==> config.mk <==
export PLATFORM = ihp-sg13g2
export DESIGN_NAME = facto_scheduler
export DESIGN_NICKNAME = d
export VERILOG_FILES = /design/src/rtl/facto_sched_pkg.sv /design/src/rtl/facto_scheduler_rr_arbiter.sv /design/src/rtl/facto_scheduler.sv
export SDC_FILE = /design/constraint.sdc
export NUM_CORES = 1
export LEC_CHECK = 0
export BUFFER_PORTS_ARGS = -buffer_cell sg13g2_buf_2
export CAP_MARGIN = 20
export CORE_MARGIN = 25
export CORE_UTILIZATION = 50
export DETAILED_ROUTE_END_ITERATION = 8
export GPL_ROUTABILITY_DRIVEN = 0
export PLACE_DENSITY_LB_ADDON = 0.25
export SKIP_LAST_GASP = 1
export SLEW_MARGIN = 20
export SYNTH_ARGS = -nofsm -noshare
export SYNTH_HDL_FRONTEND = slang
export SYNTH_SLANG_ARGS = --single-unit
==> constraint.sdc <==
create_clock -name clk -period 1.6 [get_ports clk]
set_clock_uncertainty 0.1 [all_clocks]
set_input_delay 0.32 -clock clk [delete_from_list [all_inputs] [get_ports clk]]
set_output_delay 0.32 -clock clk [all_outputs]
set_load 0.05 [all_outputs]
==> src/rtl/facto_sched_pkg.sv <==
// facto_sched_pkg: FSM encoding, FactoCore register map and watchdog width
// shared by the FactoCore scheduler and its arbiter.
package facto_sched_pkg;

    typedef enum logic [3:0] {
        S_INIT,
        S_INIT0,
        S_IDLE,
        S_WR_OP,
        S_WR_IE,
        S_WR_GO,
        S_WAIT_INT,
        S_RD_H,
        S_RD_L,
        S_CLR1,
        S_CLR0,
        S_DONE
    } state_t;

    localparam logic [15:0] OFF_OPSTART  = 16'h0000;
    localparam logic [15:0] OFF_OPCLEAR  = 16'h0008;
    localparam logic [15:0] OFF_INTREN   = 16'h0018;
    localparam logic [15:0] OFF_OPERAND  = 16'h0020;
    localparam logic [15:0] OFF_RESULT_H = 16'h0028;
    localparam logic [15:0] OFF_RESULT_L = 16'h0030;

    localparam int TMO_W = 32;

    function automatic logic [15:0] reg_addr(
        input logic [15:0] base,
        input logic [15:0] off
    );
        return base + off;
    endfunction

endpackage

==> src/rtl/facto_scheduler_rr_arbiter.sv <==
// rr_arbiter: lowest requesting index at or after the pointer wins;
// returns a one-hot grant plus its binary index.
module rr_arbiter #(
    parameter int NUM_REQ = 2
) (
    input  logic [NUM_REQ-1:0]         i_req,
    input  logic [$clog2(NUM_REQ)-1:0] i_ptr,
    output logic [NUM_REQ-1:0]         o_gnt,
    output logic [$clog2(NUM_REQ)-1:0] o_idx,
    output logic                       o_any
);

    localparam int IW  = $clog2(NUM_REQ);
    localparam int IW1 = IW + 1;

    logic [IW:0] w_sum;

    always_comb begin
        o_gnt = '0;
        o_idx = '0;
        o_any = 1'b0;
        w_sum = '0;
        for (int k = 0; k < NUM_REQ; k++) begin
            // pointer + k wraps at most once since both are below NUM_REQ
            w_sum = {1'b0, i_ptr} + IW1'(k);
            if (w_sum >= IW1'(NUM_REQ)) begin
                w_sum = w_sum - IW1'(NUM_REQ);
            end
            if (!o_any && i_req[w_sum[IW-1:0]]) begin
                o_any                = 1'b1;
                o_gnt[w_sum[IW-1:0]] = 1'b1;
                o_idx                = w_sum[IW-1:0];
            end
        end
    end

endmodule

==> src/rtl/facto_scheduler.sv <==
// facto_scheduler: round-robin bus master time-sharing one FactoCore engine.
// Optional WAIT_INT watchdog enabled by defining FACTO_SCHED_TIMEOUT_EN.
import facto_sched_pkg::*;

module facto_scheduler #(
    parameter int          NUM_REQ        = 2,
    parameter logic [15:0] BASE_ADDR      = 16'h7000,
    parameter int          TIMEOUT_CYCLES = 4096
) (
    input  logic                       clk,
    input  logic                       reset,
    input  logic [NUM_REQ-1:0]         req_valid,
    input  logic [64*NUM_REQ-1:0]      req_operand,
    output logic [NUM_REQ-1:0]         req_ack,
    output logic                       resp_valid,
    output logic [$clog2(NUM_REQ)-1:0] resp_id,
    output logic [127:0]               resp_result,
    output logic                       resp_err,
    output logic                       busy,
    output logic                       m_sel,
    output logic                       m_wr,
    output logic [15:0]                m_addr,
    output logic [63:0]                m_dout,
    input  logic [63:0]                m_din,
    input  logic                       interrupt
);

    localparam int IW = $clog2(NUM_REQ);

    if (NUM_REQ < 2) begin : g_bad_num_req
        $error("facto_scheduler: NUM_REQ must be at least 2");
    end
    if (TIMEOUT_CYCLES < 1) begin : g_bad_timeout
        $error("facto_scheduler: TIMEOUT_CYCLES must be positive");
    end

    state_t             r_state;
    state_t             w_next;
    logic [IW-1:0]      r_ptr;
    logic [IW-1:0]      r_id;
    logic [IW-1:0]      w_idx;
    logic [IW-1:0]      w_ptr_nx;
    logic [NUM_REQ-1:0] r_ack;
    logic [NUM_REQ-1:0] w_gnt;
    logic               w_any;
    logic [63:0]        r_op;
    logic [63:0]        w_op;
    logic [127:0]       r_res;
    logic               r_int;
    logic               r_err;
    logic               w_tmo_hit;
    logic               w_run;
    logic               w_sel;
    logic               w_wr;
    logic [15:0]        w_addr;
    logic [63:0]        w_dout;

    rr_arbiter #(
        .NUM_REQ(NUM_REQ)
    ) u_arb (
        .i_req (req_valid),
        .i_ptr (r_ptr),
        .o_gnt (w_gnt),
        .o_idx (w_idx),
        .o_any (w_any)
    );

    always_comb begin
        w_op = '0;
        for (int i = 0; i < NUM_REQ; i++) begin
            if (w_gnt[i]) begin
                w_op = req_operand[64*i +: 64];
            end
        end
    end

    assign w_ptr_nx = (w_idx == IW'(NUM_REQ - 1)) ? '0 : w_idx + IW'(1);

    always_ff @(posedge clk) begin
        if (reset) begin
            r_state <= S_INIT;
            r_ptr   <= '0;
            r_id    <= '0;
            r_op    <= '0;
            r_res   <= '0;
            r_ack   <= '0;
            r_int   <= 1'b0;
            r_err   <= 1'b0;
        end else begin
            r_state <= w_next;
            r_ack   <= '0;
            r_int   <= interrupt;
            if (r_state == S_IDLE && w_any) begin
                r_ack <= w_gnt;
                r_id  <= w_idx;
                r_op  <= w_op;
                r_ptr <= w_ptr_nx;
                r_err <= 1'b0;
            end
            if (w_tmo_hit) begin
                r_err <= 1'b1;
                r_res <= '0;
            end
            if (r_state == S_RD_L) begin
                r_res[127:64] <= m_din;
            end
            // an aborted job keeps its zeroed result
            if (r_state == S_CLR1) begin
                r_res[63:0] <= r_err ? 64'd0 : m_din;
            end
        end
    end

`ifdef FACTO_SCHED_TIMEOUT_EN
    logic [TMO_W-1:0] r_tmo;

    always_ff @(posedge clk) begin
        if (reset) begin
            r_tmo <= '0;
        end else if (r_state == S_WAIT_INT) begin
            r_tmo <= r_tmo + TMO_W'(1);
        end else begin
            r_tmo <= '0;
        end
    end

    assign w_tmo_hit = (r_state == S_WAIT_INT) && !r_int &&
                       (r_tmo == TMO_W'(TIMEOUT_CYCLES - 1));
    assign resp_err  = r_err;
`else
    assign w_tmo_hit = 1'b0;
    assign resp_err  = 1'b0;
`endif

    always_comb begin
        w_next = r_state;
        w_sel  = 1'b0;
        w_wr   = 1'b0;
        w_addr = '0;
        w_dout = '0;
        unique case (r_state)
            S_INIT: begin
                w_sel  = 1'b1;
                w_wr   = 1'b1;
                w_addr = reg_addr(BASE_ADDR, OFF_OPCLEAR);
                w_dout = 64'd1;
                w_next = S_INIT0;
            end
            S_INIT0: begin
                w_sel  = 1'b1;
                w_wr   = 1'b1;
                w_addr = reg_addr(BASE_ADDR, OFF_OPCLEAR);
                w_next = S_IDLE;
            end
            S_IDLE: begin
                if (w_any) begin
                    w_next = S_WR_OP;
                end
            end
            S_WR_OP: begin
                w_sel  = 1'b1;
                w_wr   = 1'b1;
                w_addr = reg_addr(BASE_ADDR, OFF_OPERAND);
                w_dout = r_op;
                w_next = S_WR_IE;
            end
            S_WR_IE: begin
                w_sel  = 1'b1;
                w_wr   = 1'b1;
                w_addr = reg_addr(BASE_ADDR, OFF_INTREN);
                w_dout = 64'd1;
                w_next = S_WR_GO;
            end
            S_WR_GO: begin
                w_sel  = 1'b1;
                w_wr   = 1'b1;
                w_addr = reg_addr(BASE_ADDR, OFF_OPSTART);
                w_dout = 64'd1;
                w_next = S_WAIT_INT;
            end
            S_WAIT_INT: begin
                if (r_int) begin
                    w_next = S_RD_H;
                end else if (w_tmo_hit) begin
                    w_next = S_CLR1;
                end
            end
            S_RD_H: begin
                w_sel  = 1'b1;
                w_addr = reg_addr(BASE_ADDR, OFF_RESULT_H);
                w_next = S_RD_L;
            end
            S_RD_L: begin
                w_sel  = 1'b1;
                w_addr = reg_addr(BASE_ADDR, OFF_RESULT_L);
                w_next = S_CLR1;
            end
            S_CLR1: begin
                w_sel  = 1'b1;
                w_wr   = 1'b1;
                w_addr = reg_addr(BASE_ADDR, OFF_OPCLEAR);
                w_dout = 64'd1;
                w_next = S_CLR0;
            end
            S_CLR0: begin
                w_sel  = 1'b1;
                w_wr   = 1'b1;
                w_addr = reg_addr(BASE_ADDR, OFF_OPCLEAR);
                w_next = S_DONE;
            end
            S_DONE: begin
                w_next = S_IDLE;
            end
            default: begin
                w_next = S_INIT;
            end
        endcase
    end

    // while reset is held every output stays low, INIT included
    assign w_run       = ~reset;
    assign m_sel       = w_run & w_sel;
    assign m_wr        = w_run & w_wr;
    assign m_addr      = w_run ? w_addr : 16'd0;
    assign m_dout      = w_run ? w_dout : 64'd0;
    assign busy        = w_run & (r_state != S_IDLE);
    assign req_ack     = r_ack;
    assign resp_valid  = w_run & (r_state == S_DONE);
    assign resp_id     = r_id;
    assign resp_result = r_res;

endmodule
==> results of run 1 <==
[registers in the layout (all words and copies together), names as in the netlist]
register / flops
r_int: 1
r_op: 64
r_ptr: 1
resp_id: 1
req_ack: 2
resp_result: 128
r_state: 4
[metrics by stage]
stage | std cells | cell area [µm²] | utilization (%) | setup slack (ns)
finish | 1746 | 26000 | 74.5 | -0.187
global route | 1746 | 26000 | 74.5 | -0.252
CTS | 1740 | 25700 | 73.6 | -0.0584
detailed placement | 1667 | 22800 | 65.6 | -0.162
global placement | 1667 | 22800 | 65.6 | -0.148
floorplan | 1219 | 19400 | - | 0.00474
[cell type report]
class / instances / share of cell area, %
Clock buffer: 34 / 5.52
Clock inverter: 1 / 0.0210
Inverter: 4 / 0.0909
Multi-Input combinational cell: 696 / 25.1
Sequential cell: 201 / 38.0
Tie cell: 212 / 5.93
Timing Repair Buffer: 598 / 25.4
[critical path: cells and delay by family, from the launching register on]
kind	cells	cell delay, ns
buf+inv	5	0.48
simple gates	3	0.38
flops	1	0.20
[power groups by stage]
stage	clock network (W)	registers, W	logic (W)
detailed placement	0	0.00710	0.000773
global placement	0	0.00710	0.000755
global route	0.00452	0.00706	0.000986
floorplan	0	0.00709	0.000475
finish	0.00431	0.00705	0.000913
CTS	0.00434	0.00705	0.000850
[synthesized netlist by cell type (all sizes together)]
library cell	number	area share, %
a21o	1	0.071
a21oi	135	7.5
a221oi	65	5.3
a22oi	2	0.12
and2	67	3.4
and3	4	0.28
buf	106	8.6
dfrbpq	201	55
inv	4	0.12
mux2	1	0.10
nand2	260	12
nand2b	3	0.15
nand3	4	0.20
nand4	1	0.061
nor2	71	2.9
nor2b	7	0.42
nor3	69	3.5
nor4	1	0.061
o21ai	2	0.10
or2	2	0.10
tiehi	1	0.041
tielo	1	0.041
xor2	1	0.081
[final timing paths]
path	startpoint	end	slack, ns	depth (start not counted)
max	r_state[3]	m_dout[38]	-0.19	8
min reg2reg	resp_result[59]	resp_result[59]	0.19	2
min	m_din[46]	resp_result[46]	0.1	3
max reg2reg	r_state[3]	r_state[3]	0.02	16
[repair_timing]
item                       in CTS  in global routing
gates resized for setup       149                 44
setup endpoints to repair      73                130
hold buffers                    0                  0
pin swaps                      16                  8
setup buffers                  38                 15
[cells by family after synthesis]
group	Yosys count	share of synthesized area, %
compound gates	205	13.1
xor+xnor	1	0.0814
buf+inv	110	8.71
flops	201	55.2
mux	1	0.102
other cells	2	0.0814
simple gates	489	22.7
[layer usage]
| metal | global-route usage, % | up-vias | part of all wire [%] |
|---|---|---|---|
| Metal5 | 0 | - | 0.055 |
| Metal4 | 0.158 | 6 | 3.3 |
| Metal3 | 18.0 | 291 | 44 |
| Metal2 | 28.5 | 4459 | 53 |
| Metal1 | - | 4840 | - |
[cells in the final DEF, fill, tap and decap left out, types with 11 or more instances in the layout]
master / synthesis / final
nor2_1: 70 / 67
buf_2: 20 / 357
a21oi_2: 20 / 26
a21oi_1: 115 / 109
buf_4: 10 / 17
buf_8: 26 / 84
tiehi: 1 / 201
buf_16: 6 / 34
nand2_2: 50 / 52
dfrbpq_1: 201 / 199
buf_1: 44 / 140
and2_1: 67 / 56
a221oi_1: 65 / 65
nor3_1: 69 / 67
nand2_1: 210 / 208
and2_2: 0 / 11
tielo: 1 / 11
==> results.md, run 1 <==
- The flow ran to the end, but the final reports show violations.
- The checks that failed: negative setup slack.
- The number of cell rows is 49.
- For this run, the number of Yosys warnings is 1.
- For this block, the routed nets add up to 53.1 mm of wire.
- The count of inserted antenna diode cells is 0.
- In the routed layout, each cell is associated on average with a via count of 5.50.
- The TritonCTS clock tree is done.
- The relative contribution of sequential cells to total power is 57.5%.
- The total clock buffers created by CTS is 31.
- The element type at the critical path start is a register.
- In this run the worst path has a maximum fanout of 7.
- STA classifies the critical path endpoint as a primary output.
- Summed over all cells, the static leakage comes to 788 nW.
- The cell area after technology mapping is 0.0178 mm².
- After layout, the worst path uses 112% of the clock period.
- In this run the tool buffered the top-level ports with 401 buffer cells.
- The global-route congestion overflow total is 0.
- The floorplan step defined a core boundary enclosing 0.0349 mm².
- The length of routed wiring on Metal2 is 28.0 mm.
- Data on the critical path arrives at its endpoint at 1.37 ns.
- Summing all multi-input logic gate instances after layout gives 0.00651 mm².
- The number of design-rule violations left by the first detailed-router iteration is 877.
- The well tap count is 0.
- The completed layout was analyzed and its total power is 0.0123 W.
- The signed area change from the synthesized netlist to the final layout is 45.6%.
- After synthesis, the netlist uses 31 different library cells.
- The largest single stage delay on the critical path is 0.20 ns.
- The fraction of power consumed by combinational cells is 7.4%.
- The die is 239 µm wide.
- Counting I/O delays and the setup requirement, the final critical path takes 1.79 ns.
- The sequential cell area fraction in the yosys report is 55.2%.
- For this design, the sink count on the clock tree is 201.
- The share of total power dissipated in the clock network is 35.1%.
- The switching part of the total is 16.7%.
- The first-pass GRT wire length is 74.5 mm.
- The count of vias placed by the detailed router is 9596.
- At the pin with the least slew margin, the transition time is 0.288 ns.
- The ratio of cells with drive above 1 in the final layout is 34.1%.
- The number of global-route vias before repair is 9574.
- The initial antenna violation count is 0.
- The summed negative setup slack over all endpoints is -9.27 ns.
- The H-tree was split into 2 levels.
- The required time of the worst setup path is 1.18 ns.
- Internal power comes to 0.0102 W.
- The number of setup violations in the final report is 69.
- The max-fanout violation count is 0.
- The number of filler instances in the final layout is 1450.
- The type of the most critical hold path is in -> reg.
- The average detailed-routed wire length per instance is 30.4 µm.
- Registers take 0.00985 mm².
- Clock-pin slew was measured on the worst setup and hold paths at 0.03 ns.
- The total number of nets in the final design is 1941.
- The pin count of the biggest net entering global routing is 9.
- The worst setup path is of the reg -> out kind.
- The clock latency on the worst-skew pair is 0.30 ns.
- Power spread over the standard cell area amounts to 473 mW/mm².
- The routed length on Metal3 is 23.4 mm.
- The final worst-path setup slack is -0.187 ns.
- The total iterations of the first detailed-routing run is 5.
- The HPWL after detailed placement is 41.0 mm.
- The routed length on Metal4 is 1.77 mm.
- The analysis attributes to net switching a power of 0.00205 W.
- The residual DRC count is 0.
- The critical path goes through nor3_2 -> buf_1 -> nor2b_2 -> buf_2 -> buf_8 -> buf_2 -> and2_1 -> buf_8.
- The post-synthesis instance total is 1009.
- The worst-case headroom to the max-slew limit is 88.5%.
- The slowest cell on the critical path is dfrbpq_2.
- For this design the top-level I/O count stands at 413.
- The remaining antenna violation count is 0.
- The initial utilization of the core area, before any placement, comes to 51.2%.
- The top achievable clock speed is 0.560 GHz.
- The count of state elements after synthesis is 201.
- The count of max-cap constraint violations is 0.
- The die covers 0.0570 mm².
- The worst ir drop on vdd is 19.0 mV.
- The y dimension of the die is 239 µm.
- The number of hold-slack violations in the final timing report came to 0.
- Setup repair after global routing could not meet its margin everywhere.
- The average cell area after synthesis is 17.7 µm².
- The maximum root-to-sink buffer count is 3.
- The final number of max-transition violations was 0.
- Global routing used 11.4% of the available tracks across all layers.
- CTS placed an instance of buf_8 at the clock tree root.
- The final-layout worst hold slack is 0.0999 ns.
Power figures use the tool's default switching activity.
==> inputs of run 2 (changes only) <==
--- a/config.mk
+++ b/config.mk
@@ -8,7 +8,7 @@
 export BUFFER_PORTS_ARGS = -buffer_cell sg13g2_buf_2
 export CAP_MARGIN = 20
 export CORE_MARGIN = 25
-export CORE_UTILIZATION = 50
+export CORE_UTILIZATION = 40
 export DETAILED_ROUTE_END_ITERATION = 8
 export GPL_ROUTABILITY_DRIVEN = 0
 export PLACE_DENSITY_LB_ADDON = 0.25
==> run 2 against run 1 <==
Effect of this change:
- the run still ends with negative setup slack unresolved
- clock power about the same
- sequential cell count is the same
- wire length is 2.3% lower
- largest cell class unchanged
- critical endpoint is now m_dout[5]
- critical path type unchanged
- count of clock-buffer cells in the layout unchanged
- fmax grew 6.4%
- final cell count fell by 1.4%
- sequential share of layout area increased by 0.16 points
==> results.md, run 2 (synthesis gave the netlist of run 1 again) <==
- Run status: finished with violations (unchanged).
- Violations in the final reports: negative setup slack (unchanged).
- The placement-stage worst setup slack is -0.0602 ns (was -0.162 ns).
- The worst-case reg-to-reg path depth is 8 (was 16).
- The cell at the root of the clock tree is buf_8 (unchanged).
- The static power due to leakage came to 1320 nW (was 788 nW).
- The minimum clock period after layout is 1.68 ns (was 1.79 ns).
- The number of global-route vias before repair is 9720 (was 9574).
- The share of the core filled with cells in the final layout is 59.1% (was 74.5%).
- The most common cell after layout, fill and taps aside is buf_2 (unchanged).
- The type of the most critical hold path is in -> reg (unchanged).
- Commonest cells after routing, fill and taps aside: buf_2, nand2_1, tiehi (unchanged).
- The top-level port count was 413 (unchanged).
- The core footprint is 0.0437 mm² (was 0.0349 mm²).
- The y dimension of the die was 261 µm (was 239 µm).
- The count of max-cap constraint violations came to 0 (unchanged).
- The switching part of the total was 16.8% (was 16.7%).
- The chip width was 261 µm (was 239 µm).
- The critical path class is reg -> out (unchanged).
- The clock latency on the worst-skew pair is 0.30 ns (about the same).
- The CTS clock-pin slew for the worst setup and hold paths is 0.03 ns (about the same).
- The element type at the critical path start is a register (unchanged).
- The worst-case headroom to the max-slew limit is 89.1% (was 88.5%).
- The ratio of cells with drive above 1 in the final layout is 35.1% (was 34.1%).
- The H-tree depth reported by CTS is 2 (unchanged).
- The top achievable clock speed came to 0.596 GHz (was 0.560 GHz).
- The total power divided by cell area came to 474 mW/mm² (was 473 mW/mm²).
- The timing startpoint of the critical path is r_state[3] (unchanged).
- The internal power was 0.0102 W (about the same).
- The routed length on Metal3 is 25.1 mm (was 23.4 mm).
- The number of stages on the worst hold path is 3 (unchanged).
- The start of the worst register-to-register path is r_state[3] (unchanged).
- The total iterations of the first detailed-routing run is 4 (was 5).
- The number of hold-slack violations in the final timing report was 0 (unchanged).
- The relative contribution of sequential cells to total power is 57.6% (was 57.5%).
- The share of the clock period used by the worst path is 105% (was 112%).
- The length of routed wiring on Metal2 is 26.2 mm (was 28.0 mm).
- The global router's overall resource usage is 9.61% (was 11.4%).
- The post-route standard cell area excluding fillers is 0.0258 mm² (was 0.0260 mm²).
- The number of flip-flops under the largest register name is 128 (unchanged).
- The initial core utilization is 40.8% (was 51.2%).
- The area of the multi-input gates came to 0.00651 mm² (unchanged).
- The transition time at the pin with the least slew margin is 0.273 ns (was 0.288 ns).
- The post-placement cell area is 0.0229 mm² (was 0.0228 mm²).
- The number of cell rows is 55 (was 49).
- The arrival time at the worst endpoint is 1.26 ns (was 1.37 ns).
- Setup repair after global routing missed its margin: true (unchanged).
- The destination of the critical timing path is m_dout[5] (was m_dout[38]).
- The overall power of the completed layout is 0.0123 W (about the same).
- Among the stages of the critical path, the cell type that occurs most often is buf_8.
- The remaining antenna violation count is 0 (unchanged).
- The final worst-path setup slack is -0.0792 ns (was -0.187 ns).
- The final number of max-transition violations was 0 (unchanged).
- The initial antenna violation count is 0 (unchanged).
- The first-pass GRT wire length was 74.8 mm (was 74.5 mm).
- The die area was 0.0682 mm² (was 0.0570 mm²).
- The setup slack of the most critical reg-to-reg path is 0.10 ns (was 0.02 ns).
- The number of design-rule violations left by the first detailed-router iteration is 393 (was 877).
- The total wire length was 51.9 mm (was 53.1 mm).
- The number of port buffers is 401 (unchanged).
- The delay of the slowest cell on the worst path is 0.20 ns (about the same).
- The total clock buffers created by CTS is 31 (unchanged).
- The count of inserted antenna diode cells is 0 (unchanged).
- The post-detailed-route via-to-cell ratio came to 5.32 (was 5.50).
- The area occupied by registers came to 0.00985 mm² (about the same).
- The summed negative setup slack over all endpoints was -2.36 ns (was -9.27 ns).
- The global-route congestion overflow total came to 0 (unchanged).
- The routed length on Metal4 came to 587 µm (was 1.77 mm).
- The HPWL after detailed placement is 42.2 mm (was 41.0 mm).
- The number of filler instances in the final layout is 2292 (was 1450).
- The well tap count is 0 (unchanged).
- The clock share of power came to 35.4% (was 35.1%).
- Crit path cell chain: nor3_2 -> nor2b_2 -> buf_8 -> buf_2 -> buf_8 -> and2_1 -> buf_8 (was nor3_2 -> buf_1 -> nor2b_2 -> buf_2 -> buf_8 -> buf_2 -> and2_1 -> buf_8).
- The total number of nets in the final design was 1916 (was 1941).
- The required time of the worst setup path is 1.18 ns (about the same).
- The maximum root-to-sink buffer count is 3 (unchanged).
- The largest driver fanout on the critical path is 6 (was 7).
- The power spent charging and discharging nets came to 0.00206 W (was 0.00205 W).
- The max-fanout violation count is 0 (unchanged).
- The TritonCTS clock tree is done (unchanged).
- The count of hold-fix buffers inserted at cts is 0 (unchanged).
- The residual DRC count is 0 (unchanged).
- The average detailed-routed wire length per instance is 30.1 µm (was 30.4 µm).
- The signed area change from the synthesized netlist to the final layout was 45.0% (was 45.6%).
- The fraction of power consumed by combinational cells is 7.0% (was 7.4%).
- The clock sink count is 201 (unchanged).
- The slowest cell on the critical path is dfrbpq_2 (unchanged).
- The number of setup violations in the final report is 55 (was 69).
- The category of the worst setup path capture point is a primary output (unchanged).
- The count of vias placed by the detailed router is 9150 (was 9596).
- The pin count of the biggest net entering global routing is 12 (was 9).
- The worst ir drop on vdd is 7.74 mV (was 19.0 mV).
- The endpoint of the worst-slack reg-to-reg timing path is resp_result[31] (was r_state[3]).
## run 2: cell types whose count changed in the layout (fill, tap and decap cells not counted), moves of 2 or more
| cell | delta |
|---|---|
| and2_1 | -9 |
| buf_1 | -26 |
| nor2_2 | -2 |
| and2_2 | +9 |
| buf_8 | +6 |
| buf_4 | +3 |
| nor2_1 | +2 |
| buf_2 | -7 |
## run 2: metal layers
metal | global-route usage (%) | share of wire, % | vias to the layer above
Metal1 | - | - | 4783
Metal2 | 21.8 | 50 | 4239
Metal3 | 17.0 | 48 | 124
Metal4 | 0.0882 | 1.1 | 4
Metal5 | 0 | 0.027 | -
## run 2: timing repair
action	in CTS	in global routing
pin swaps	8	7
endpoints found under the setup margin	74	82
setup buffers	11	7
gates resized for setup	163	52
## run 2: area by class of cell
cell class              count  area share [%]
tie cells                 212            5.95
clock inverters             1          0.0211
repair buffers            573            25.1
clock buffers              34            5.55
flip-flops and latches    201            38.1
multi-input cells         696            25.2
inverters                   4           0.105
## run 2: metrics by stage
stage,std cells,hold slack (ns)
finish,1721,0.0922
global route,1721,0.0594
global placement,1668,0.186
CTS,1714,0.0636
floorplan,1219,0.184
detailed placement,1668,0.190
## run 2: worst min-delay path by stage
| stage | start | to | slack (ns) |
|---|---|---|---|
| floorplan | r_op[10] | r_op[10] | 0.18 |
| global placement | resp_result[23] | resp_result[23] | 0.19 |
| detailed placement | resp_result[64] | resp_result[64] | 0.19 |
| CTS | m_din[54] | resp_result[54] | 0.06 |
| global route | m_din[15] | resp_result[15] | 0.06 |
| finish | m_din[54] | resp_result[54] | 0.09 |
## run 2: critical path, delay by kind of cell, from the launching register on
family | cells | cell delay (ns)
buf+inv | 4 | 0.37
flops | 1 | 0.20
simple gates | 3 | 0.39
## run 2: power by group through the flow
stage | sequential, W | combinational (W) | clock [W]
after global routing | 0.00707 | 0.000947 | 0.00459
final | 0.00706 | 0.000860 | 0.00434
after global placement | 0.00711 | 0.000749 | 0
after CTS | 0.00706 | 0.000824 | 0.00440
after detailed placement | 0.00711 | 0.000762 | 0
after floorplan | 0.00709 | 0.000475 | 0
